The PDK used here is IHP SG13G2 with a modified .lib file: the timing, capacitance and power values were changed, while the .lef, .gds and wire RC files are unchanged. All results below are for the modified .lib, and differ from what the original PDK gives.

`src/rtl/note_tracker_pkg.sv`:
```
// Shared types and default tables for the multi-channel note tracker.
// Instrument index 0..3 = bd, sd, closed hat, open hat.
package note_tracker_pkg;

  localparam int NT_N         = 4;
  localparam int NT_KEY_W     = 7;
  localparam int NT_VEL_W     = 7;
  localparam int NT_SCALE_OFS = 31;

  function automatic int acc_w(input int iw, input int fw);
    return iw + fw;
  endfunction

  localparam logic [NT_N-1:0][6:0] NT_MIDI_KEYS =
    {7'd46, 7'd42, 7'd38, 7'd36};
  localparam logic [NT_N-1:0][7:0] NT_BASE_DECAY =
    {8'h06, 8'h0C, 8'h12, 8'h25};
  localparam logic [NT_N-1:0][1:0] NT_CHOKE_GROUP =
    {2'd1, 2'd1, 2'd0, 2'd0};

  typedef struct packed {
    logic [NT_KEY_W-1:0] key;
    logic [NT_VEL_W-1:0] velocity;
  } note_event_t;

endpackage

```
`src/rtl/note_tracker_if.sv`:
```
// MIDI note event handshake bundle.
// master drives valid/key/velocity, slave returns ready.
interface note_tracker_if
  import note_tracker_pkg::*;
#(
  parameter int VEL_W = NT_VEL_W
);
  logic             midi_valid;
  logic             midi_ready;
  logic [6:0]       midi_key;
  logic [VEL_W-1:0] midi_velocity;

  modport master (
    output midi_valid, midi_key, midi_velocity,
    input  midi_ready
  );

  modport slave (
    input  midi_valid, midi_key, midi_velocity,
    output midi_ready
  );
endinterface

```
`src/rtl/note_tracker_multi_fifo.sv`:
```
// Synchronous note event FIFO with registered ready (= not full).
// Ports: clk_pixel, rst_n, i_valid/o_ready/i_data push side, i_pop/o_data/o_empty pop side.
module note_event_fifo
  import note_tracker_pkg::*;
#(
  parameter int DEPTH = 4
) (
  input  logic        clk_pixel,
  input  logic        rst_n,
  input  logic        i_valid,
  output logic        o_ready,
  input  note_event_t i_data,
  input  logic        i_pop,
  output note_event_t o_data,
  output logic        o_empty
);
  localparam int AW = $clog2(DEPTH);

  note_event_t   r_mem [DEPTH];
  logic [AW-1:0] r_wp;
  logic [AW-1:0] r_rp;
  logic [AW:0]   r_cnt;
  logic          r_ready;
  logic [AW:0]   w_cnt_nxt;
  logic          w_push;
  logic          w_pop;

  assign w_push    = i_valid && r_ready;
  assign w_pop     = i_pop && (r_cnt != '0);
  assign w_cnt_nxt = r_cnt + (AW+1)'(w_push)
                   - (AW+1)'(w_pop);
  assign o_ready   = r_ready;
  assign o_empty   = (r_cnt == '0);
  assign o_data    = r_mem[r_rp];

  always_ff @(posedge clk_pixel) begin
    if (!rst_n) begin
      r_wp    <= '0;
      r_rp    <= '0;
      r_cnt   <= '0;
      r_ready <= 1'b1;
    end else begin
      if (w_push) r_wp <= r_wp + AW'(1);
      if (w_pop)  r_rp <= r_rp + AW'(1);
      r_cnt   <= w_cnt_nxt;
      // ready is registered off the next count so no
      // combinational path from pop/new_frame reaches it
      r_ready <= (w_cnt_nxt != (AW+1)'(DEPTH));
    end
  end

  always_ff @(posedge clk_pixel) begin
    if (w_push) r_mem[r_wp] <= i_data;
  end

endmodule

```
`src/rtl/note_tracker_multi.sv`:
```
// Per-instrument intensity tracker with frame decay and choke groups.
// Ports: clk_pixel, rst_n, midi (slave if), pitch, decay_mode, new_frame, inst_intensity, inst_hit.
module note_tracker_multi
  import note_tracker_pkg::*;
#(
  parameter int INSTRUMENT_COUNT = NT_N,
  parameter int VEL_W            = NT_VEL_W,
  parameter int INTENSITY_W      = 8,
  parameter int FRAC_W           = 8,
  parameter int FIFO_DEPTH       = 4,
  parameter int EXP_SHIFT        = 4,
  parameter logic [INSTRUMENT_COUNT-1:0][6:0] MIDI_KEYS   = NT_MIDI_KEYS,
  parameter logic [INSTRUMENT_COUNT-1:0][7:0] BASE_DECAY  = NT_BASE_DECAY,
  parameter logic [INSTRUMENT_COUNT-1:0][1:0] CHOKE_GROUP = NT_CHOKE_GROUP
) (
  input  logic clk_pixel,
  input  logic rst_n,
  note_tracker_if.slave midi,
  input  logic [9:0] pitch,
  input  logic       decay_mode,
  input  logic       new_frame,
  output logic [INSTRUMENT_COUNT-1:0][INTENSITY_W-1:0] inst_intensity,
  output logic [INSTRUMENT_COUNT-1:0]                  inst_hit
);
  localparam int ACC_W = acc_w(INTENSITY_W, FRAC_W);
  localparam int CW    = (ACC_W > 17) ? ACC_W : 17;

  logic [ACC_W-1:0]            r_acc [INSTRUMENT_COUNT];
  logic [INSTRUMENT_COUNT-1:0] r_pend;
  logic [8:0]                  r_scale;

  note_event_t                 w_ev_in;
  note_event_t                 w_ev;
  logic                        w_empty;
  logic                        w_pop;
  logic [INSTRUMENT_COUNT-1:0] w_match;
  logic [INSTRUMENT_COUNT-1:0] w_choke;
  logic [16:0]                 w_dlin [INSTRUMENT_COUNT];
  logic [ACC_W-1:0]            w_dexp [INSTRUMENT_COUNT];
  logic [ACC_W-1:0]            w_dec  [INSTRUMENT_COUNT];
  logic                        w_unused_pitch;

  assign w_unused_pitch   = ^pitch[1:0];
  assign w_ev_in.key      = midi.midi_key;
  assign w_ev_in.velocity = NT_VEL_W'(midi.midi_velocity);
  assign w_pop            = !w_empty && !new_frame;

  note_event_fifo #(
    .DEPTH (FIFO_DEPTH)
  ) u_fifo (
    .clk_pixel (clk_pixel),
    .rst_n     (rst_n),
    .i_valid   (midi.midi_valid),
    .o_ready   (midi.midi_ready),
    .i_data    (w_ev_in),
    .i_pop     (!new_frame),
    .o_data    (w_ev),
    .o_empty   (w_empty)
  );

  always_comb begin
    w_match = '0;
    w_choke = '0;
    for (int i = 0; i < INSTRUMENT_COUNT; i++) begin
      w_match[i] = (w_ev.key == MIDI_KEYS[i])
                && (w_ev.velocity != '0);
    end
    // a hit silences the other members of its group
    for (int i = 0; i < INSTRUMENT_COUNT; i++) begin
      for (int j = 0; j < INSTRUMENT_COUNT; j++) begin
        if (i != j && w_match[j]
            && CHOKE_GROUP[j] != '0
            && CHOKE_GROUP[j] == CHOKE_GROUP[i])
          w_choke[i] = 1'b1;
      end
    end
  end

  always_comb begin
    for (int i = 0; i < INSTRUMENT_COUNT; i++) begin
      w_dlin[i] = 17'(BASE_DECAY[i]) * 17'(r_scale);
      w_dexp[i] = r_acc[i] >> EXP_SHIFT;
      // small nonzero values still creep down to zero
      if (w_dexp[i] == '0 && r_acc[i] != '0)
        w_dexp[i] = ACC_W'(1);
      if (decay_mode)
        w_dec[i] = r_acc[i] - w_dexp[i];
      else if (CW'(r_acc[i]) > CW'(w_dlin[i]))
        w_dec[i] = ACC_W'(CW'(r_acc[i]) - CW'(w_dlin[i]));
      else
        w_dec[i] = '0;
    end
  end

  always_ff @(posedge clk_pixel) begin
    if (!rst_n) begin
      for (int i = 0; i < INSTRUMENT_COUNT; i++)
        r_acc[i] <= '0;
      r_pend         <= '0;
      r_scale        <= '0;
      inst_intensity <= '0;
      inst_hit       <= '0;
    end else begin
      r_scale <= 9'(pitch[9:2]) - 9'(pitch[9:5])
               + 9'(NT_SCALE_OFS);
      if (new_frame) begin
        for (int i = 0; i < INSTRUMENT_COUNT; i++) begin
          inst_intensity[i] <= r_acc[i][ACC_W-1:FRAC_W];
          inst_hit[i]       <= r_pend[i];
          r_pend[i]         <= 1'b0;
          r_acc[i]          <= w_dec[i];
        end
      end else if (w_pop) begin
        for (int i = 0; i < INSTRUMENT_COUNT; i++) begin
          if (w_match[i]) begin
            r_acc[i]  <= ACC_W'(w_ev.velocity)
                      << (ACC_W - VEL_W);
            r_pend[i] <= 1'b1;
          end else if (w_choke[i]) begin
            r_acc[i]  <= '0;
          end
        end
      end
    end
  end

endmodule
```
`src/flat_wrapper.sv`:
```
// flat-port wrapper written by rule: the top's interface ports become plain ports
module note_tracker_multi_flat import note_tracker_pkg::*;
#(
  parameter int INSTRUMENT_COUNT = NT_N,
  parameter int VEL_W            = NT_VEL_W,
  parameter int INTENSITY_W      = 8,
  parameter int FRAC_W           = 8,
  parameter int FIFO_DEPTH       = 4,
  parameter int EXP_SHIFT        = 4,
  parameter logic [INSTRUMENT_COUNT-1:0][6:0] MIDI_KEYS   = NT_MIDI_KEYS,
  parameter logic [INSTRUMENT_COUNT-1:0][7:0] BASE_DECAY  = NT_BASE_DECAY,
  parameter logic [INSTRUMENT_COUNT-1:0][1:0] CHOKE_GROUP = NT_CHOKE_GROUP
)
  (clk_pixel, rst_n, pitch, decay_mode, new_frame, inst_intensity, inst_hit, midi_midi_valid, midi_midi_key, midi_midi_velocity, midi_midi_ready);
  note_tracker_if #(.VEL_W(VEL_W)) midi_i ();
  input  logic clk_pixel;
  input  logic rst_n;
  input  logic [9:0] pitch;
  input  logic decay_mode;
  input  logic new_frame;
  output logic [INSTRUMENT_COUNT-1:0][INTENSITY_W-1:0] inst_intensity;
  output logic [INSTRUMENT_COUNT-1:0] inst_hit;
  input wire logic [$bits(midi_i.midi_valid)-1:0] midi_midi_valid;
  input wire logic [$bits(midi_i.midi_key)-1:0] midi_midi_key;
  input wire logic [$bits(midi_i.midi_velocity)-1:0] midi_midi_velocity;
  output wire logic [$bits(midi_i.midi_ready)-1:0] midi_midi_ready;
  assign midi_i.midi_valid = midi_midi_valid;
  assign midi_i.midi_key = midi_midi_key;
  assign midi_i.midi_velocity = midi_midi_velocity;
  assign midi_midi_ready = midi_i.midi_ready;
  note_tracker_multi #(.INSTRUMENT_COUNT(INSTRUMENT_COUNT), .VEL_W(VEL_W), .INTENSITY_W(INTENSITY_W), .FRAC_W(FRAC_W), .FIFO_DEPTH(FIFO_DEPTH), .EXP_SHIFT(EXP_SHIFT), .MIDI_KEYS(MIDI_KEYS), .BASE_DECAY(BASE_DECAY), .CHOKE_GROUP(CHOKE_GROUP)) u_core (.clk_pixel(clk_pixel), .rst_n(rst_n), .midi(midi_i), .pitch(pitch), .decay_mode(decay_mode), .new_frame(new_frame), .inst_intensity(inst_intensity), .inst_hit(inst_hit));
endmodule
```
`config.mk`:
```
export PLATFORM = ihp-sg13g2
export DESIGN_NAME = note_tracker_multi_flat
export DESIGN_NICKNAME = d
export VERILOG_FILES = /design/src/rtl/note_tracker_pkg.sv /design/src/rtl/note_tracker_if.sv /design/src/rtl/note_tracker_multi_fifo.sv /design/src/rtl/note_tracker_multi.sv /design/src/flat_wrapper.sv
export SDC_FILE = /design/constraint.sdc
export NUM_CORES = 1
export LEC_CHECK = 0
export BUFFER_PORTS_ARGS = -buffer_cell sg13g2_buf_2
export CAP_MARGIN = 40
export CORE_MARGIN = 24
export CORE_UTILIZATION = 55
export CTS_CLUSTER_DIAMETER = 50
export DETAILED_ROUTE_END_ITERATION = 12
export LIB_FILES = /design/modified/sg13g2_stdcell_typ_1p20V_25C.lib
export PLACE_DENSITY_LB_ADDON = 0.25
export SLEW_MARGIN = 20
export SYNTH_ARGS = -nofsm -noshare
export SYNTH_HDL_FRONTEND = slang
export SYNTH_SLANG_ARGS = --single-unit
```
`constraint.sdc`:
```
create_clock -name clk_pixel -period 5.4 [get_ports clk_pixel]
set_input_delay 1.08 -clock clk_pixel [delete_from_list [all_inputs] [get_ports clk_pixel]]
set_output_delay 1.08 -clock clk_pixel [all_outputs]
set_load 0.02 [all_outputs]
```
`ihp-sg13g2_excerpts/config.mk`:
```
# Excerpt of ihp-sg13g2/config.mk
# The design's config.mk overrides what is set with ?=.
export DONT_USE_CELLS += \
sg13g2_lgcp_1 \
sg13g2_sighold \
sg13g2_slgcp_1 \
sg13g2_dfrbp_2
export CORE_MARGIN ?= 17.5
export PLACE_DENSITY ?= 0.65
export MIN_ROUTING_LAYER    ?= Metal2
export MAX_ROUTING_LAYER    ?= Metal5
```
`ihp-sg13g2_excerpts/tech.lef`:
```
# Excerpt of ihp-sg13g2/lef/sg13g2_tech.lef
LAYER Metal1
  TYPE ROUTING ;
  DIRECTION HORIZONTAL ;
  PITCH 0.42 ;
  WIDTH 0.16 ;
END Metal1
LAYER Metal2
  TYPE ROUTING ;
  DIRECTION VERTICAL ;
  PITCH 0.48 ;
  WIDTH 0.20 ;
END Metal2
LAYER Metal3
  TYPE ROUTING ;
  DIRECTION HORIZONTAL ;
  PITCH 0.42 ;
  WIDTH 0.20 ;
END Metal3
LAYER Metal4
  TYPE ROUTING ;
  DIRECTION VERTICAL ;
  PITCH 0.48 ;
  WIDTH 0.20 ;
END Metal4
LAYER Metal5
  TYPE ROUTING ;
  DIRECTION HORIZONTAL ;
  PITCH 0.42 ;
  WIDTH 0.20 ;
END Metal5
# Excerpt of ihp-sg13g2/lef/sg13g2_stdcell.lef
SITE CoreSite
  CLASS CORE ;
  SIZE 0.48 BY 3.78 ;
END CoreSite
```
`ihp-sg13g2_excerpts/setRC.tcl`:
```
# Excerpt of ihp-sg13g2/setRC.tcl
# kohm/um and pF/um, for estimates until the routed wires are extracted.
set_layer_rc -layer Metal2 -resistance 2.53519E-03 -capacitance 1.69121E-04
set_layer_rc -layer Metal3 -resistance 1.54329E-03 -capacitance 1.82832E-04
set_layer_rc -layer Metal4 -resistance 6.31424E-04 -capacitance 1.66454E-04
set_layer_rc -layer Metal5 -resistance 6.84051E-04 -capacitance 8.57431E-05
set_wire_rc -signal -resistance 2.07259E-03 -capacitance 1.73072E-04
set_wire_rc -clock -resistance 2.48603E-03 -capacitance 1.44812E-04
```
`ihp-sg13g2_excerpts/modified/cells.lib`:
```
/* Modified .lib (not the original IHP SG13G2 values) */
/* Excerpt of the modified library that the flow read. Cells: for some kinds of gate, the type with
   the most total area after synthesis of the first run. Some cells of the worst setup path after
   layout of the first run are included. Some of that path's arcs have their delay table, with only
   the index points near the path's slews and loads. Of an arc's conditions, only those that set its
   delay on the path are kept. Further tables are examples, with their first few index points only.
   Other cells, attributes and tables are omitted. */
/* /design/modified/sg13g2_stdcell_typ_1p20V_25C.lib (modified) */
library (sg13g2_stdcell_typ_1p20V_25C) {
  delay_model : table_lookup;
  capacitive_load_unit (1,pf);
  leakage_power_unit : "1pW";
  time_unit : "1ns";
  voltage_unit : "1V";
  nom_voltage : 1.2;
  power_lut_template (POWER_7x7ds1) {
    variable_1 : input_transition_time;
    variable_2 : total_output_net_capacitance;
  }
  lu_table_template (TIMING_DELAY_7x7ds1) {
    variable_1 : input_net_transition;
    variable_2 : total_output_net_capacitance;
  }
  power_lut_template (passive_POWER_7x1ds1) {
    variable_1 : input_transition_time;
  }
  cell (sg13g2_a21oi_1) {
    area : 9.072;
    cell_leakage_power : 156.833;
    pin (Y) {
      direction : "output";
      function : "!((A1*A2)+B1)";
      timing () {
        related_pin : "B1";
        timing_sense : negative_unate;
        timing_type : combinational;
        when : "(A1 * !A2)";
        cell_rise (TIMING_DELAY_7x7ds1) {
          index_1 ("0.0966, 0.174");
          index_2 ("0.001, 0.0234, 0.039");
          values ( \
            "0.0586088, 0.174758, 0.249235", \
            "0.0722115, 0.202313, 0.277567" \
          );
        }
      }
    }
    pin (A1) {
      direction : "input";
      capacitance : 0.00322489;
      rise_capacitance : 0.00319493;
      fall_capacitance : 0.00325485;
    }
    pin (A2) {
      direction : "input";
      capacitance : 0.00326295;
      rise_capacitance : 0.00331253;
      fall_capacitance : 0.00321338;
    }
    pin (B1) {
      direction : "input";
      capacitance : 0.00307977;
      rise_capacitance : 0.00315522;
      fall_capacitance : 0.00300434;
    }
  }
  cell (sg13g2_and2_1) {
    area : 9.072;
    cell_leakage_power : 280.724;
    pin (X) {
      direction : "output";
      function : "(A*B)";
      timing () {
        related_pin : "A";
        timing_sense : positive_unate;
        timing_type : combinational;
        cell_rise (TIMING_DELAY_7x7ds1) {
          index_1 ("0.0186, 0.0966, 0.174");
          index_2 ("0.001, 0.0234");
          values ( \
            "0.0464082, 0.0945574", \
            "0.068941, 0.117772", \
            "0.0837277, 0.133136" \
          );
        }
      }
    }
    pin (A) {
      direction : "input";
      capacitance : 0.00284767;
      rise_capacitance : 0.00284969;
      fall_capacitance : 0.00284563;
    }
    pin (B) {
      direction : "input";
      capacitance : 0.00284045;
      rise_capacitance : 0.00290024;
      fall_capacitance : 0.00278067;
    }
  }
  cell (sg13g2_buf_1) {
    area : 7.2576;
    cell_leakage_power : 304.475;
    pin (X) {
      direction : "output";
      function : "A";
    }
    pin (A) {
      direction : "input";
      capacitance : 0.0026029;
      rise_capacitance : 0.00263664;
      fall_capacitance : 0.00256916;
    }
  }
  cell (sg13g2_buf_2) {
    area : 9.072;
    pin (X) {
      direction : "output";
      function : "A";
      timing () {
        related_pin : "A";
        timing_sense : positive_unate;
        timing_type : combinational;
        cell_fall (TIMING_DELAY_7x7ds1) {
          index_1 ("0.0186, 0.0966");
          index_2 ("0.001, 0.0468, 0.078");
          values ( \
            "0.0445648, 0.0894746, 0.115125", \
            "0.07105, 0.116909, 0.142622" \
          );
        }
      }
    }
    pin (A) {
      direction : "input";
      capacitance : 0.00301215;
      rise_capacitance : 0.00306245;
      fall_capacitance : 0.00296185;
    }
  }
  cell (sg13g2_dfrbpq_1) {
    area : 48.9888;
    cell_leakage_power : 832.141;
    pin (Q) {
      direction : "output";
      function : "IQ";
      timing () {
        related_pin : "CLK";
        timing_sense : non_unate;
        timing_type : rising_edge;
        cell_rise (TIMING_DELAY_7x7ds1) {
          index_1 ("0.0186, 0.0966, 0.174");
          index_2 ("0.001, 0.0234");
          values ( \
            "0.167254, 0.237065", \
            "0.207455, 0.277881", \
            "0.234921, 0.305218" \
          );
        }
      }
    }
    pin (CLK) {
      direction : "input";
      capacitance : 0.00274198;
      rise_capacitance : 0.00293966;
      fall_capacitance : 0.00251136;
      internal_power () {
        rise_power (passive_POWER_7x1ds1) {
          index_1 ("0.0186, 0.0966");
          values ( \
            "0.013919, 0.0134322" \
          );
        }
      }
    }
    pin (D) {
      direction : "input";
      capacitance : 0.00140542;
      rise_capacitance : 0.00139543;
      fall_capacitance : 0.00141542;
    }
    pin (RESET_B) {
      direction : "input";
      capacitance : 0.00503579;
      rise_capacitance : 0.00504562;
      fall_capacitance : 0.0050276;
    }
    ff (IQ,IQN) {
      clear : "RESET_B'";
      clocked_on : "CLK";
      next_state : "D";
    }
  }
  cell (sg13g2_inv_1) {
    area : 5.4432;
    cell_leakage_power : 109.626;
    pin (Y) {
      direction : "output";
      function : "!(A)";
      timing () {
        related_pin : "A";
        timing_sense : negative_unate;
        timing_type : combinational;
        cell_rise (TIMING_DELAY_7x7ds1) {
          index_1 ("0.0186, 0.0966, 0.174");
          index_2 ("0.001, 0.0234");
          values ( \
            "0.0242663, 0.100178", \
            "0.0470034, 0.150307", \
            "0.058362, 0.190015" \
          );
        }
      }
    }
    pin (A) {
      direction : "input";
      capacitance : 0.00344094;
      rise_capacitance : 0.00350304;
      fall_capacitance : 0.00337885;
    }
  }
  cell (sg13g2_mux2_1) {
    area : 18.144;
    cell_leakage_power : 433.557;
    pin (X) {
      direction : "output";
      function : "(!S*A0)+(S*A1)";
      timing () {
        related_pin : "A0";
        timing_sense : positive_unate;
        timing_type : combinational;
        cell_rise (TIMING_DELAY_7x7ds1) {
          index_1 ("0.0186, 0.0966");
          index_2 ("0.001, 0.0234");
          values ( \
            "0.0878716, 0.166418", \
            "0.127371, 0.206288" \
          );
        }
      }
    }
    pin (A0) {
      direction : "input";
      capacitance : 0.00250249;
      rise_capacitance : 0.00254071;
      fall_capacitance : 0.00246427;
    }
    pin (A1) {
      direction : "input";
      capacitance : 0.00259615;
      rise_capacitance : 0.00263421;
      fall_capacitance : 0.00255809;
    }
    pin (S) {
      direction : "input";
      capacitance : 0.00454528;
      rise_capacitance : 0.00458693;
      fall_capacitance : 0.00450363;
    }
  }
  cell (sg13g2_nand2_1) {
    area : 7.2576;
    cell_leakage_power : 100.745;
    pin (Y) {
      direction : "output";
      function : "!(A*B)";
    }
    pin (A) {
      direction : "input";
      capacitance : 0.00277049;
      rise_capacitance : 0.00281053;
      fall_capacitance : 0.00273045;
    }
    pin (B) {
      direction : "input";
      capacitance : 0.002859;
      rise_capacitance : 0.00297219;
      fall_capacitance : 0.00274579;
    }
  }
  cell (sg13g2_nand4_1) {
    area : 10.8864;
    pin (Y) {
      direction : "output";
      function : "!(A*B*C*D)";
      timing () {
        related_pin : "A";
        timing_sense : negative_unate;
        timing_type : combinational;
        cell_fall (TIMING_DELAY_7x7ds1) {
          index_1 ("0.174, 0.3294");
          index_2 ("0.001, 0.0234");
          values ( \
            "0.0803454, 0.239169", \
            "0.101171, 0.286631" \
          );
        }
      }
    }
    pin (A) {
      direction : "input";
      capacitance : 0.00275619;
      rise_capacitance : 0.00278637;
      fall_capacitance : 0.002726;
    }
    pin (B) {
      direction : "input";
      capacitance : 0.00288993;
      rise_capacitance : 0.0029827;
      fall_capacitance : 0.00279714;
    }
    pin (C) {
      direction : "input";
      capacitance : 0.00290791;
      rise_capacitance : 0.00301288;
      fall_capacitance : 0.00280293;
    }
    pin (D) {
      direction : "input";
      capacitance : 0.00287937;
      rise_capacitance : 0.00299642;
      fall_capacitance : 0.00276232;
    }
  }
  cell (sg13g2_nor2_1) {
    area : 7.2576;
    cell_leakage_power : 216.43;
    pin (Y) {
      direction : "output";
      function : "!(A+B)";
    }
    pin (A) {
      direction : "input";
      capacitance : 0.00246295;
      rise_capacitance : 0.00243987;
      fall_capacitance : 0.00248604;
    }
    pin (B) {
      direction : "input";
      capacitance : 0.00236444;
      rise_capacitance : 0.00242414;
      fall_capacitance : 0.00230473;
    }
  }
  cell (sg13g2_nor3_1) {
    area : 9.072;
    pin (Y) {
      direction : "output";
      function : "!(A+B+C)";
      timing () {
        related_pin : "C";
        timing_sense : negative_unate;
        timing_type : combinational;
        cell_rise (TIMING_DELAY_7x7ds1) {
          index_1 ("0.0966, 0.174, 0.3294, 0.6408");
          index_2 ("0.039, 0.0648");
          values ( \
            "0.283055, 0.434595", \
            "0.303164, 0.454854", \
            "0.346195, 0.497984", \
            "0.424645, 0.585028" \
          );
        }
      }
    }
    pin (A) {
      direction : "input";
      capacitance : 0.00243889;
      rise_capacitance : 0.00240581;
      fall_capacitance : 0.00247197;
    }
    pin (B) {
      direction : "input";
      capacitance : 0.00244803;
      rise_capacitance : 0.00244025;
      fall_capacitance : 0.00245582;
    }
    pin (C) {
      direction : "input";
      capacitance : 0.002348;
      rise_capacitance : 0.00241071;
      fall_capacitance : 0.00228529;
    }
  }
  cell (sg13g2_o21ai_1) {
    area : 9.072;
    cell_leakage_power : 173.497;
    pin (Y) {
      direction : "output";
      function : "!((A1+A2)*B1)";
      timing () {
        related_pin : "A1";
        timing_sense : negative_unate;
        timing_type : combinational;
        cell_rise (TIMING_DELAY_7x7ds1) {
          index_1 ("0.0186, 0.0966, 0.174");
          index_2 ("0.001, 0.0234, 0.039");
          values ( \
            "0.0441154, 0.147594, 0.218449", \
            "0.0629299, 0.168981, 0.240024", \
            "0.0751634, 0.187285, 0.258587" \
          );
        }
      }
      internal_power () {
        related_pin : "B1";
        rise_power (POWER_7x7ds1) {
          index_1 ("0.0186, 0.0966, 0.174");
          index_2 ("0.001, 0.0234, 0.039");
          values ( \
            "0.00329693, 0.00429672, 0.00428188", \
            "0.00299836, 0.00383723, 0.00391309", \
            "0.00328701, 0.00355562, 0.00382107" \
          );
        }
      }
    }
    pin (A1) {
      direction : "input";
      capacitance : 0.00380985;
      rise_capacitance : 0.00391452;
      fall_capacitance : 0.00370518;
    }
    pin (A2) {
      direction : "input";
      capacitance : 0.00377488;
      rise_capacitance : 0.00398612;
      fall_capacitance : 0.00356364;
    }
    pin (B1) {
      direction : "input";
      capacitance : 0.00362688;
      rise_capacitance : 0.00372857;
      fall_capacitance : 0.00352519;
    }
  }
  cell (sg13g2_or2_1) {
    area : 9.072;
    cell_leakage_power : 172.343;
    pin (X) {
      direction : "output";
      function : "(A+B)";
      timing () {
        related_pin : "A";
        timing_sense : positive_unate;
        timing_type : combinational;
        cell_rise (TIMING_DELAY_7x7ds1) {
          index_1 ("0.0186, 0.0966, 0.174");
          index_2 ("0.001, 0.0234");
          values ( \
            "0.0467844, 0.101543", \
            "0.0776302, 0.132823", \
            "0.0975225, 0.153437" \
          );
        }
      }
    }
    pin (A) {
      direction : "input";
      capacitance : 0.00232062;
      rise_capacitance : 0.00231174;
      fall_capacitance : 0.0023295;
    }
    pin (B) {
      direction : "input";
      capacitance : 0.00215929;
      rise_capacitance : 0.00220802;
      fall_capacitance : 0.00211055;
    }
  }
  cell (sg13g2_tiehi) {
    area : 7.2576;
    cell_leakage_power : 103.938;
    pin (L_HI) {
      direction : "output";
      function : "1";
    }
  }
  cell (sg13g2_xnor2_1) {
    area : 14.5152;
    cell_leakage_power : 459.65;
    pin (Y) {
      direction : "output";
      function : "!(A^B)";
      timing () {
        related_pin : "A";
        timing_sense : non_unate;
        timing_type : combinational;
        cell_rise (TIMING_DELAY_7x7ds1) {
          index_1 ("0.0186, 0.0966, 0.174");
          index_2 ("0.001, 0.0234, 0.039");
          values ( \
            "0.0386212, 0.132355, 0.196206", \
            "0.0581758, 0.155194, 0.219304", \
            "0.0703235, 0.174921, 0.239585" \
          );
        }
      }
      internal_power () {
        related_pin : "B";
        rise_power (POWER_7x7ds1) {
          index_1 ("0.0186, 0.0966");
          index_2 ("0.001, 0.0234");
          values ( \
            "0.00930695, 0.00926827", \
            "0.00891244, 0.00909689" \
          );
        }
      }
    }
    pin (A) {
      direction : "input";
      capacitance : 0.00444121;
      rise_capacitance : 0.00446743;
      fall_capacitance : 0.00441499;
    }
    pin (B) {
      direction : "input";
      capacitance : 0.00401976;
      rise_capacitance : 0.00403659;
      fall_capacitance : 0.00400294;
    }
  }
}
```
Results with the modified .lib:
# Word-level counts from Yosys, hierarchy flattened
# Memories as Yosys holds them, arrays and structs flattened. A register that Yosys moved wholly into a read port is not among the register bits.
# Cells that the tools add are included.
# Widths: inputs -> output; s select.
dict set report word_totals {
  regBits 57
  ram_bits 120
  out_inout_bits 37
  word_cells 145
  n_memories 2
}
# name words word_bits rd rd_ports_with_merged_regs write_ports line_no
set memory_table {}
lappend memory_table {u_core.r_acc 4 16 4 0 4 note_tracker_multi.sv:28} ;# logic [ACC_W-1:0] r_acc [INSTRUMENT_COUNT];
lappend memory_table {u_core.u_fifo.r_mem 4 14 1 1 1 note_tracker_multi_fifo.sv:19} ;# note_event_t r_mem [DEPTH];
dict set report classes {
  add_sub_neg 14
  n_mul 4
  order_cmp 4
  eq_ne 5
  mux 62
  bitwise 11
  n_reduce_logical 29
}
# operator count
set ops {}
lappend ops {{$mux 16} 18}
lappend ops {{$logic_not 16->1} 4}
lappend ops {{$reduce_bool 16->1} 4}
lappend ops {{$sub 16x16->16} 4}
lappend ops {{$mux 12} 4}
lappend ops {{$mux 1} 38}
lappend ops {{$eq 7x6->1 const B} 4}
lappend ops {{$mul 2x9->11 const A} 2}
lappend ops {{$gt 16x12->1} 1}
lappend ops {{$gt 16x13->1} 1}
lappend ops {{$gt 16x14->1} 1}
lappend ops {{$gt 16x15->1} 1}
lappend ops {{$sub 16x12->16} 1}
lappend ops {{$sub 16x13->16} 1}
lappend ops {{$sub 16x14->16} 1}
lappend ops {{$sub 16x15->16} 1}
lappend ops {{$mul 6x9->15 const A} 1}
lappend ops {{$mul 4x9->13 const A} 1}
lappend ops {{$logic_and 1x1->1} 11}
lappend ops {{$or 1x1->1} 10}
lappend ops {{$add 9x5->9 const B} 1}
lappend ops {{$sub 8x5->9} 1}
lappend ops {{$reduce_and 2->1} 4}
lappend ops {{$reduce_bool 7->1} 1}
lappend ops {{other kinds (10)} 13}

# Logic depth before layout (Yosys ltp)
# Gate-level depths: netlist of the first run.
dict set report depth {
  word_depth 10
  ltp_mapped 21
  mapped_depth_nobuf 14
}

# Cells and area by module
# A second synthesis of the first run with hierarchy kept.
dict set report unflattened {
  hier_cells 2115
  area_unflattened_um2 28502.0
}
# mod instances cells_per_inst area_each_um2
set modules_own_cells {}
lappend modules_own_cells {note_tracker_multi 1 1925 23107.7}
lappend modules_own_cells {note_event_fifo 1 190 5394.2}

# Worst setup path after synthesis of the first run
# No wires, ideal clock.
dict set report synth_timing {
  kind {input port to flip-flop}
  from {input new_frame}
  to {memory u_core.r_acc[2][12] (netlist name)}
  arrival_time_ns 2.079
  setup_slack_ns 3.179
  cell_stages 12
  path_buffers 2
  path_cell_list {buf_1 -> a21oi_1 -> nand4_1 -> inv_1 -> nand3_1 -> buf_4 -> inv_1 -> nand2_1 -> a21oi_1 -> and2_1 -> o21ai_1 -> a221oi_1}
}
# element line_no
set synth_rtl {}
lappend synth_rtl {{start, declared} flat_wrapper.sv:20} ;# input logic new_frame;
lappend synth_rtl {{end, declared} note_tracker_multi.sv:28}

# Use of the excerpt's cells after synthesis of the first run
# cell count total_area_um2
set synth_cell_usage {}
lappend synth_cell_usage {dfrbpq_1 178 8720.0}
lappend synth_cell_usage {xnor2_1 131 1901.5}
lappend synth_cell_usage {o21ai_1 190 1723.7}
lappend synth_cell_usage {a21oi_1 189 1714.6}
lappend synth_cell_usage {nand2_1 226 1640.2}
lappend synth_cell_usage {nor2_1 208 1509.6}
lappend synth_cell_usage {buf_1 163 1183.0}
lappend synth_cell_usage {mux2_1 65 1179.4}
lappend synth_cell_usage {nor3_1 68 616.9}
lappend synth_cell_usage {buf_2 54 489.9}
lappend synth_cell_usage {inv_1 74 402.8}
lappend synth_cell_usage {and2_1 42 381.0}
lappend synth_cell_usage {nand4_1 18 196.0}
lappend synth_cell_usage {or2_1 19 172.4}
lappend synth_cell_usage {tiehi 1 7.3}
lappend synth_cell_usage {{other types (26)} 506 6477.1}
lappend synth_cell_usage {total 2132 28315.2}

# Slew, load and delay along the final worst setup path of the first run
# With extracted wires. A load is pins plus wire; the timer also models wire resistance, so a delay can differ from the table's value at that load.
dict set report layout_launch {
  kind {input port to flip-flop}
  port_arrival_ns 1.0800
}
# cell arc edge_in_out wire_delay_in_ns input_slew_ns load_pF cell_delay_ns t_out_ns
set layout_arcs {}
lappend layout_arcs {buf_2 {A -> X} {fall -> fall} 0.0001 0.0002 0.0299 0.0661 1.1462}
lappend layout_arcs {buf_1 {A -> X} {fall -> fall} 0.0007 0.0419 0.0553 0.1376 1.2845}
lappend layout_arcs {a21oi_1 {B1 -> Y} {fall -> rise} 0.0007 0.1279 0.0257 0.1966 1.4819}
lappend layout_arcs {nand4_1 {A -> Y} {rise -> fall} 0.0003 0.1934 0.0124 0.1658 1.6480}
lappend layout_arcs {inv_1 {A -> Y} {fall -> rise} 0.0002 0.1462 0.0037 0.0690 1.7172}
lappend layout_arcs {nand3_1 {B -> Y} {rise -> fall} 0.0000 0.0540 0.0320 0.2019 1.9191}
lappend layout_arcs {nor3_1 {C -> Y} {fall -> rise} 0.0002 0.2224 0.0508 0.3850 2.3043}
lappend layout_arcs {buf_1 {A -> X} {rise -> rise} 0.0010 0.4364 0.0404 0.1938 2.4991}
lappend layout_arcs {nand2_1 {B -> Y} {rise -> fall} 0.0004 0.1251 0.0062 0.0719 2.5715}
lappend layout_arcs {nand4_1 {D -> Y} {fall -> rise} 0.0001 0.0685 0.0094 0.0654 2.6370}
lappend layout_arcs {mux2_1 {A0 -> X} {rise -> rise} 0.0001 0.0780 0.0059 0.1351 2.7721}
lappend layout_arcs {a21o_1 {A2 -> X} {rise -> rise} 0.0001 0.0486 0.0036 0.0866 2.8588}
dict set report layout_capture {
  arrival_time_ns 2.8589
  required_time_ns 5.5632
  setup_slack_ns 2.7044
}

Results with the modified .lib:
==> flow_summary.yaml, run 1 <==
run_status:
  status: "finished, violations left"
  violations: "fanout limit"
grt:
  grt_pass1_vias: 14900
  antenna_found_initial: 0
  grt_overflow_total: 0
  grt_usage_pct: 10.7
  grt_pass1_wl_mm: 98.4
  grt_max_degree: 17
route:
  via_count: 15500
  viasPerCell: 6.61
  wl_metal3_mm: 26.9
  drt_iter0_markers: 1169
  metal4WireLength_mm: 4.25
  drcViolationCount: 0
  drt_wl_total_mm: 62.8
  first_pass_iters: 5
  wire_per_inst_um: 26.8
  ant_nets: 0
  wl_metal2_mm: 31.5
sta:
  slew_headroom_pct: 80.0
  finalCritPeriodShare_pct: 49.9
  finalMaxSlewViolations: 0
  skew_ns: 0.0205
  rsz0062_at_grt: "false"
  final_hold_viol_count: 0
  setup_viol: 0
  setup-tns-final_ns: 0
  drv_fanout: 1
  fmax_mhz: 371
  worstMarginPinSlew_ns: 0.501
  setup_slack_ns: 2.70
  fin_crit_ns: 2.70
placed_design:
  io_buffers: 63
  dp_hpwl_mm: 48.5
  dp_cells: 2282
  dp_slack_ns: 2.48
  gp_congestion: 0.512
synthesis:
  netlist.area_leader.share_pct: 30.8
  synth_top_area_cell: "dfrbpq_1"
  ys.flop_type: "dfrbpq_1"
  ys_types: 41
  synth_most_common_cell: "nand2_1"
  synthMuxAreaShare_pct: 5.65
  synthXorXnorAreaFrac_pct: 9.02
  synth_warnings: 1
  postSynthAreaPerCell_um2: 13.3
  synthTopCellsByArea: "dfrbpq_1 (31%), xnor2_1 (6.7%), o21ai_1 (6.1%), a21oi_1 (6.1%), nand2_1 (5.8%)"
  ys_seq_area_share_pct: 30.8
  synth_common_cells: "nand2_1 (226), nor2_1 (208), o21ai_1 (190)"
  ys_ff_latch: 178
  yosys.area_share.simple_pct: 24.7
  synth_compound_area_share_pct: 20.3
  syn-instance-count: 2132
  synth_comb_area_leader: "simple AND/OR/NAND/NOR gates"
  synth_area_um2: 28300
clock_tree:
  cts_max_level: 5
  clk_latency_ns: 0.29
  clock_sinks: 178
  clk_path_buf_depth: 3
  cts_tree: "done"
  clockRootBuffer: "buf_8"
  ctsHoldBuffers: 0
  clk_pin_slew_ns: 0.02
  numCtsBuffers: 49
  cts_repair_resize_count: 0
  post-cts-setup-buffers: 0
worst_setup_path:
  crit_arrival_ns: 2.86
  rr_endpoint: "u_core.r_acc[0][13]"
  r2r_start: "u_core.r_scale[2]"
  endpoint_kind: "flop"
  worstPathMaxFanout: 8
  startpoint: "new_frame"
  crit_required_ns: 5.56
  start_kind: "input pin"
  r2r_setup_slack_ns: 2.77
  critPathKind: "input pin to flop"
  reg2reg_depth: 20
floorplanning:
  num_io_pins: 66
  die_w_um: 275
  taps: 0
  rows: 59
  chipHeight_um: 275
  die_area_um2: 75600
  coreArea_um2: 50500
  initial_utilization_pct: 56.0
power_and_ir_drop:
  cellLeakagePower_nw: 2530
  p_per_area_nw_per_um2: 260
  ir_worst_vdd_uv: 5030
layout:
  syn_to_final_growth_pct: 8.37
  stdcell_count: 2345
  nets: 2362
  fillerInstances: 2779
  drive_above_1_share_pct: 6.52
  antenna_cells: 0
worst_hold_path:
  hp-start: "u_core.r_pend[0]"
  min_path_cells: 2
  hold_path_end: "u_core.r_pend[0]"
  hold_path_class: "flop to flop"
job:
  cap_violations: 0
-- logic make-up (layout without fill, tap and decap cells) --
kind of cell,count (synthesis),count (layout)
XOR/XNOR,176,176
other,1,178
AO/OA/AOI/OAI,558,558
AND/OR/NAND/NOR,816,816
buffers and inverters,327,363
flip-flops,178,178
multiplexers,76,76
-- per-stage QoR --
step | hold WS, ns | utilization [%] | area, µm² | total power [mW]
2_1_floorplan | 0.257 | - | 29600 | 5.86
3_3_place_gp | 0.270 | 57.5 | 29100 | 6.27
3_5_place_dp | 0.277 | 57.5 | 29100 | 6.36
4_1_cts | 0.284 | 60.7 | 30700 | 7.93
5_1_grt | 0.277 | 60.7 | 30700 | 8.38
6_report | 0.279 | 60.7 | 30700 | 7.98
-- metal layers --
layer | part of all wire, % | vias to the layer above | global-route usage (%)
Metal1 | - | 7680 | -
Metal3 | 43 | 680 | 16.6
Metal2 | 50 | 7134 | 26.7
Metal5 | 0.25 | - | 0.0811
Metal4 | 6.8 | 11 | 0.485
-- sequential cells by signal, indices dropped and copies added (netlist names), named ones only --
register               count
u_core.r_acc              64
u_core.r_pend              4
u_core.u_fifo.r_cnt        3
u_core.r_scale             8
u_core.inst_hit            4
u_core.u_fifo.r_rp         2
u_core.inst_intensity     32
u_core.u_fifo.o_ready      1
u_core.u_fifo.r_mem       56
u_core.u_fifo.r_wp         2
-- worst max-delay path, cell delays in order --
cell	delay, ns
buf_2	0.07
buf_1	0.14
a21oi_1	0.20
nand4_1	0.17
inv_1	0.07
nand3_1	0.20
nor3_1	0.38
buf_1	0.19
nand2_1	0.07
nand4_1	0.07
mux2_1	0.14
a21o_1	0.09
-- final cells by class --
| type | instances | area, µm² | share of cell area [%] |
|---|---|---|---|
| multi-input combinational | 1626 | 16900 | 55.0 |
| tie | 178 | 1290 | 4.21 |
| sequential | 178 | 8720 | 28.4 |
| timing repair buffer | 219 | 1700 | 5.55 |
| inverter | 81 | 461 | 1.50 |
| clock buffer | 63 | 1630 | 5.32 |
-- worst max path at each step --
stage | endpoint | slack (ns)
after CTS | u_core.r_acc[3][10] | 2.76
after global placement | u_core.r_acc[3][10] | 2.52
after floorplan | u_core.r_acc[2][12] | 3.18
after detailed placement | u_core.r_acc[3][10] | 2.48
after global routing | u_core.r_acc[0][1] | 2.51
final | u_core.r_acc[3][10] | 2.70
-- report_power, final --
group          total [mW]  switching (mW)  internal (mW)
combinational        3.40            1.79           1.60
sequential           3.03           0.209           2.82
clock                1.55           0.494           1.06
-- cells in the final DEF (no fill, tap or decap), types with 12 or more instances in the layout --
cell / Yosys / routed
a21o_1: 48 / 48
a21oi_1: 189 / 189
a221oi_1: 67 / 67
a22oi_1: 56 / 56
and2_1: 42 / 42
and3_1: 13 / 13
buf_1: 163 / 156
buf_16: 3 / 16
buf_2: 54 / 77
buf_8: 7 / 33
dfrbpq_1: 178 / 178
inv_1: 74 / 74
mux2_1: 65 / 65
nand2_1: 226 / 226
nand2b_1: 51 / 51
nand3_1: 70 / 70
nand3b_1: 13 / 13
nand4_1: 18 / 18
nor2_1: 208 / 208
nor2b_1: 28 / 28
nor3_1: 68 / 68
nor4_1: 20 / 20
o21ai_1: 190 / 190
or2_1: 19 / 19
or3_1: 12 / 12
tiehi: 1 / 178
xnor2_1: 131 / 131
xor2_1: 45 / 45
(Power assumes the default switching activity.)
==> inputs of run 2 (changes only) <==
- clock period: 5.4 -> 2.6 ns (I/O delays scaled with it)
Results with the modified .lib:
==> flow_summary.yaml, run 2 (same netlist as run 1, synthesis figures left out) <==
run_status:
  status: "finished, violations left"
  violations: "fanout limit"
worst_setup_path:
  critPathKind: "flop to flop"
  endpoint_kind: "flop"
  r2r_start: "u_core.r_scale[0]"
  critPathSlowestCell: "dfrbpq_1"
  cpPeakStageDelay_ns: 0.27
  start_kind: "flop"
  r2r_setup_slack_ns: 0.17
  worstPathMaxFanout: 8
  rr_endpoint: "u_core.r_acc[2][1]"
  reg2reg_depth: 16
  crit_chain: "buf_1 > buf_1 > buf_1 > a221oi_1 > mux2_1 > a21o_1 > a221oi_1 > nor3_1 > o21ai_1 > a21oi_1 > nor2_1 > o21ai_1 > a21oi_1 > buf_2 > nor2_1 > a221oi_1"
  crit_arrival_ns: 2.55
  crit_required_ns: 2.72
  cp_top_family: "compound AO/OA/AOI/OAI gates"
  cp_num_buf_inv: 4
placed_design:
  dp_hpwl_mm: 49.3
  io_buffers: 63
  dp_cells: 2304
  gp_congestion: 0.508
layout:
  final_cell_mix: "nand2_1 (226), nor2_1 (208), o21ai_1 (190)"
  final_common_cell: "nand2_1"
  antenna_cells: 0
  drive_above_1_share_pct: 6.71
  regArea_um2: 8720
  top_regs: "u_core.r_acc (64), u_core.u_fifo.r_mem (56), u_core.inst_intensity (32)"
  stdcell_count: 2369
  regMostFlops: "u_core.r_acc"
  fillerInstances: 2730
  syn_to_final_growth_pct: 9.02
  nets: 2386
  largest_reg_flops: 64
  multi_input_area_um2: 16900
  post-route-util_pct: 61.1
clock_tree:
  clk_pin_slew_ns: 0.02
  clock_sinks: 178
  clockRootBuffer: "buf_8"
  cts_tree: "done"
  ctsHoldBuffers: 0
  numCtsBuffers: 49
  post-cts-setup-buffers: 0
  clk_path_buf_depth: 3
  cts_repair_resize_count: 0
  cts_max_level: 5
  clk_latency_ns: 0.29
sta:
  slew_headroom_pct: 83.1
  setup_viol: 0
  setup-tns-final_ns: 0
  final_hold_viol_count: 0
  holdWs_ns: 0.276
  fin_crit_ns: 2.43
  rsz0062_at_grt: "false"
  skew_ns: 0.0276
  fmax_mhz: 411
  finalCritPeriodShare_pct: 93.5
  drv_fanout: 1
  worstMarginPinSlew_ns: 0.423
  finalMaxSlewViolations: 0
power_and_ir_drop:
  p_int_mw: 11.4
  cellLeakagePower_nw: 2530
  swShare_pct: 31.1
  p_per_area_nw_per_um2: 538
  clkPwrFrac_pct: 19.5
  ir_worst_vdd_uv: 20400
  finalPower_mw: 16.6
  share_comb_of_total_power_pct: 42.6
  power_switching_mw: 5.17
  seqPwrFrac_pct: 37.9
floorplanning:
  num_io_pins: 66
  taps: 0
  rows: 59
  die_w_um: 275
  initial_utilization_pct: 56.0
  chipHeight_um: 275
  die_area_um2: 75600
  coreArea_um2: 50500
route:
  first_pass_iters: 5
  drt_iter0_markers: 1160
  via_count: 15400
  wire_per_inst_um: 26.5
  drcViolationCount: 0
  drt_wl_total_mm: 62.8
  ant_nets: 0
  viasPerCell: 6.51
grt:
  busiest_layer: "Metal2"
  grt_use_metal3_pct: 16.3
  grt_overflow_total: 0
  grt_usage_pct: 10.7
  grtUsagemetal2_pct: 27.1
  grt_pass1_wl_mm: 98.2
  grt_max_degree: 17
  grt_pass1_vias: 14800
  use_metal4_pct: 0.473
  antenna_found_initial: 0
worst_hold_path:
  hp-start: "u_core.r_pend[0]"
  hold_path_class: "flop to flop"
  min_path_cells: 2
  hold_path_end: "u_core.r_pend[0]"
job:
  cap_violations: 0
-- run 2: worst max path at each step --
stage	start	end	slack, ns	cells past startpoint
finish	u_core.r_scale[0]	u_core.r_acc[2][1]	0.17	16
global route	u_core.r_scale[0]	u_core.r_acc[2][1]	0.009	16
CTS	u_core.r_scale[0]	u_core.r_acc[2][1]	0.23	16
detailed placement	u_core.r_scale[1]	u_core.r_acc[1][10]	0.24	16
global placement	u_core.r_scale[0]	u_core.r_acc[2][1]	0.30	17
floorplan	u_core.r_scale[3]	u_core.r_acc[0][13]	0.69	20
-- run 2: final cells by class --
type | count | area share, %
Inverter | 81 | 1.49
Clock buffer | 63 | 5.28
Timing Repair Buffer | 243 | 6.12
Multi-Input combinational cell | 1626 | 54.7
Sequential cell | 178 | 28.2
Tie cell | 178 | 4.18
-- run 2: tightest hold or removal path, cell delays in order, from the launching register on --
cell and delay (ns):
dfrbpq_1 0.19, nor2_1 0.04, nor2_1 0.02
-- run 2: power by group through the flow --
| stage | logic, mW | registers (mW) | clock network, mW |
|---|---|---|---|
| finish | 7.08 | 6.29 | 3.23 |
| global route | 7.69 | 6.36 | 3.36 |
| global placement | 6.74 | 6.29 | 0 |
| detailed placement | 6.90 | 6.32 | 0 |
| floorplan | 6.13 | 6.04 | 0 |
| CTS | 6.95 | 6.29 | 3.24 |
-- run 2: through the flow --
step / worst slack, ns / area (µm²)
6_report: 0.168 / 30900
5_1_grt: 0.00918 / 30900
4_1_cts: 0.232 / 30900
3_5_place_dp: 0.241 / 29200
3_3_place_gp: 0.302 / 29200
2_1_floorplan: 0.689 / 29600
-- run 2: layer usage --
layer | wire (µm) | vias to the layer above
Metal5 | 24 | -
Metal4 | 4350 | 8
Metal2 | 32000 | 6987
Metal1 | - | 7747
Metal3 | 26500 | 688
==> inputs of run 3 (changes only) <==
- CAP_MARGIN: 40 -> 20
- CORE_UTILIZATION: 55 -> 47
- MAX_ROUTING_LAYER: default -> Metal4
Results with the modified .lib:
==> flow_summary.yaml, run 3 (same netlist as run 1, synthesis figures left out) <==
clock_tree:
  ctsHoldBuffers: 0
  cts_max_level: 5
  clockRootBuffer: "buf_8"
  clk_pin_slew_ns: 0.02
  cts_repair_resize_count: 0
  clock_sinks: 178
  cts_tree: "done"
  clk_latency_ns: 0.28
  clk_path_buf_depth: 3
  numCtsBuffers: 49
  post-cts-setup-buffers: 0
worst_setup_path:
  r2r_setup_slack_ns: 0.18
  crit_chain: "buf_1 > buf_1 > mux2_1 > a221oi_1 > mux2_1 > a21o_1 > a221oi_1 > nor3_1 > o21ai_1 > a21oi_1 > nor2_1 > o21ai_1 > a21oi_1 > buf_1 > nor2_1 > a221oi_1"
  critPathSlowestCell: "dfrbpq_1"
  worstPathMaxFanout: 8
  crit_arrival_ns: 2.54
  crit_required_ns: 2.73
  endpoint_kind: "flop"
  cpPeakStageDelay_ns: 0.27
  start_kind: "flop"
  critPathKind: "flop to flop"
floorplanning:
  rows: 64
  taps: 0
  chipHeight_um: 293
  coreArea_um2: 59300
  die_w_um: 293
  num_io_pins: 66
  initial_utilization_pct: 47.7
  die_area_um2: 86100
grt:
  grt_usage_pct: 13.4
  antenna_found_initial: 0
  grt_pass1_vias: 15000
  grt_max_degree: 17
  grt_overflow_total: 0
  grt_pass1_wl_mm: 99.3
layout:
  largest_reg_flops: 64
  regMostFlops: "u_core.r_acc"
  top_regs: "u_core.r_acc (64), u_core.u_fifo.r_mem (56), u_core.inst_intensity (32)"
  antenna_cells: 0
  nets: 2398
  syn_to_final_growth_pct: 9.35
  final_common_cell: "nand2_1"
  final_cell_mix: "nand2_1 (226), nor2_1 (208), o21ai_1 (190)"
  final_cell_area_um2: 31000
  drive_above_1_share_pct: 6.68
route:
  drcViolationCount: 0
  via_count: 15500
  drt_iter0_markers: 999
  viasPerCell: 6.50
  ant_nets: 0
  first_pass_iters: 5
  wire_per_inst_um: 27.0
  drt_wl_total_mm: 64.2
sta:
  setup-tns-final_ns: 0
  holdWs_ns: 0.291
  setup_slack_ns: 0.185
  fmax_mhz: 414
  setup_viol: 0
  final_hold_viol_count: 0
  finalCritPeriodShare_pct: 92.9
  slew_headroom_pct: 83.9
  rsz0062_at_grt: "false"
  drv_fanout: 1
  worstMarginPinSlew_ns: 0.405
  skew_ns: 0.0105
  finalMaxSlewViolations: 0
  fin_crit_ns: 2.42
placed_design:
  io_buffers: 63
  placed_area_um2: 29300
  dp_slack_ns: 0.259
  dp_hpwl_mm: 50.5
  gp_congestion: 0.614
job:
  cap_violations: 0
power_and_ir_drop:
  ir_worst_vdd_uv: 10200
  cellLeakagePower_nw: 3470
  p_per_area_nw_per_um2: 537
run_status:
  status: "finished, violations left"
  violations: "fanout limit"
worst_hold_path:
  hold_path_class: "flop to flop"
[run 3: area by class of cell]
| type | count | area (µm²) |
|---|---|---|
| flip-flops and latches | 178 | 8720 |
| clock buffers | 63 | 1630 |
| repair buffers | 255 | 1980 |
| multi-input cells | 1626 | 16900 |
| tie cells | 178 | 1290 |
| fillers | 3515 | 28400 |
| inverters | 81 | 461 |
[run 3: path summary, 6_finish.rpt]
kind                            cells past startpoint                  to          startpoint
worst max-delay path                               16  u_core.r_acc[2][1]   u_core.r_scale[1]
worst min-delay path                                2  u_core.inst_hit[0]  u_core.inst_hit[0]
worst max register to register                     16  u_core.r_acc[2][1]   u_core.r_scale[1]
worst min register to register                      2  u_core.inst_hit[0]  u_core.inst_hit[0]
[run 3: where the power goes]
| part | internal, mW | total [mW] | switching (mW) |
|---|---|---|---|
| Clock | 2.20 | 3.20 | 1.00 |
| Combinational | 3.38 | 7.11 | 3.73 |
| Sequential | 5.87 | 6.30 | 0.436 |
[run 3: routing by layer]
| metal | GRT usage, % | routed length [µm] |
|---|---|---|
| Metal2 | 23.9 | 31500 |
| Metal3 | 15.2 | 28100 |
| Metal4 | 0.559 | 4660 |
| Metal5 | - | 0 |
[run 3: metrics by stage]
step | power [mW] | instances | util (%)
3_3_place_gp | 13.1 | 2318 | 49.4
2_1_floorplan | 12.2 | 2309 | -
4_1_cts | 16.6 | 2381 | 52.2
6_report | 16.6 | 2381 | 52.2
5_1_grt | 17.4 | 2381 | 52.2
3_5_place_dp | 13.3 | 2318 | 49.4
[run 3: worst max-delay path, delay by kind of cell (launching register included)]
family	cells	cell delay (ns)
AOI/OAI and AO/OA	8	1.09
buffers and inverters	3	0.44
DFF	1	0.27
muxes	2	0.32
and+or+nand+nor	3	0.16
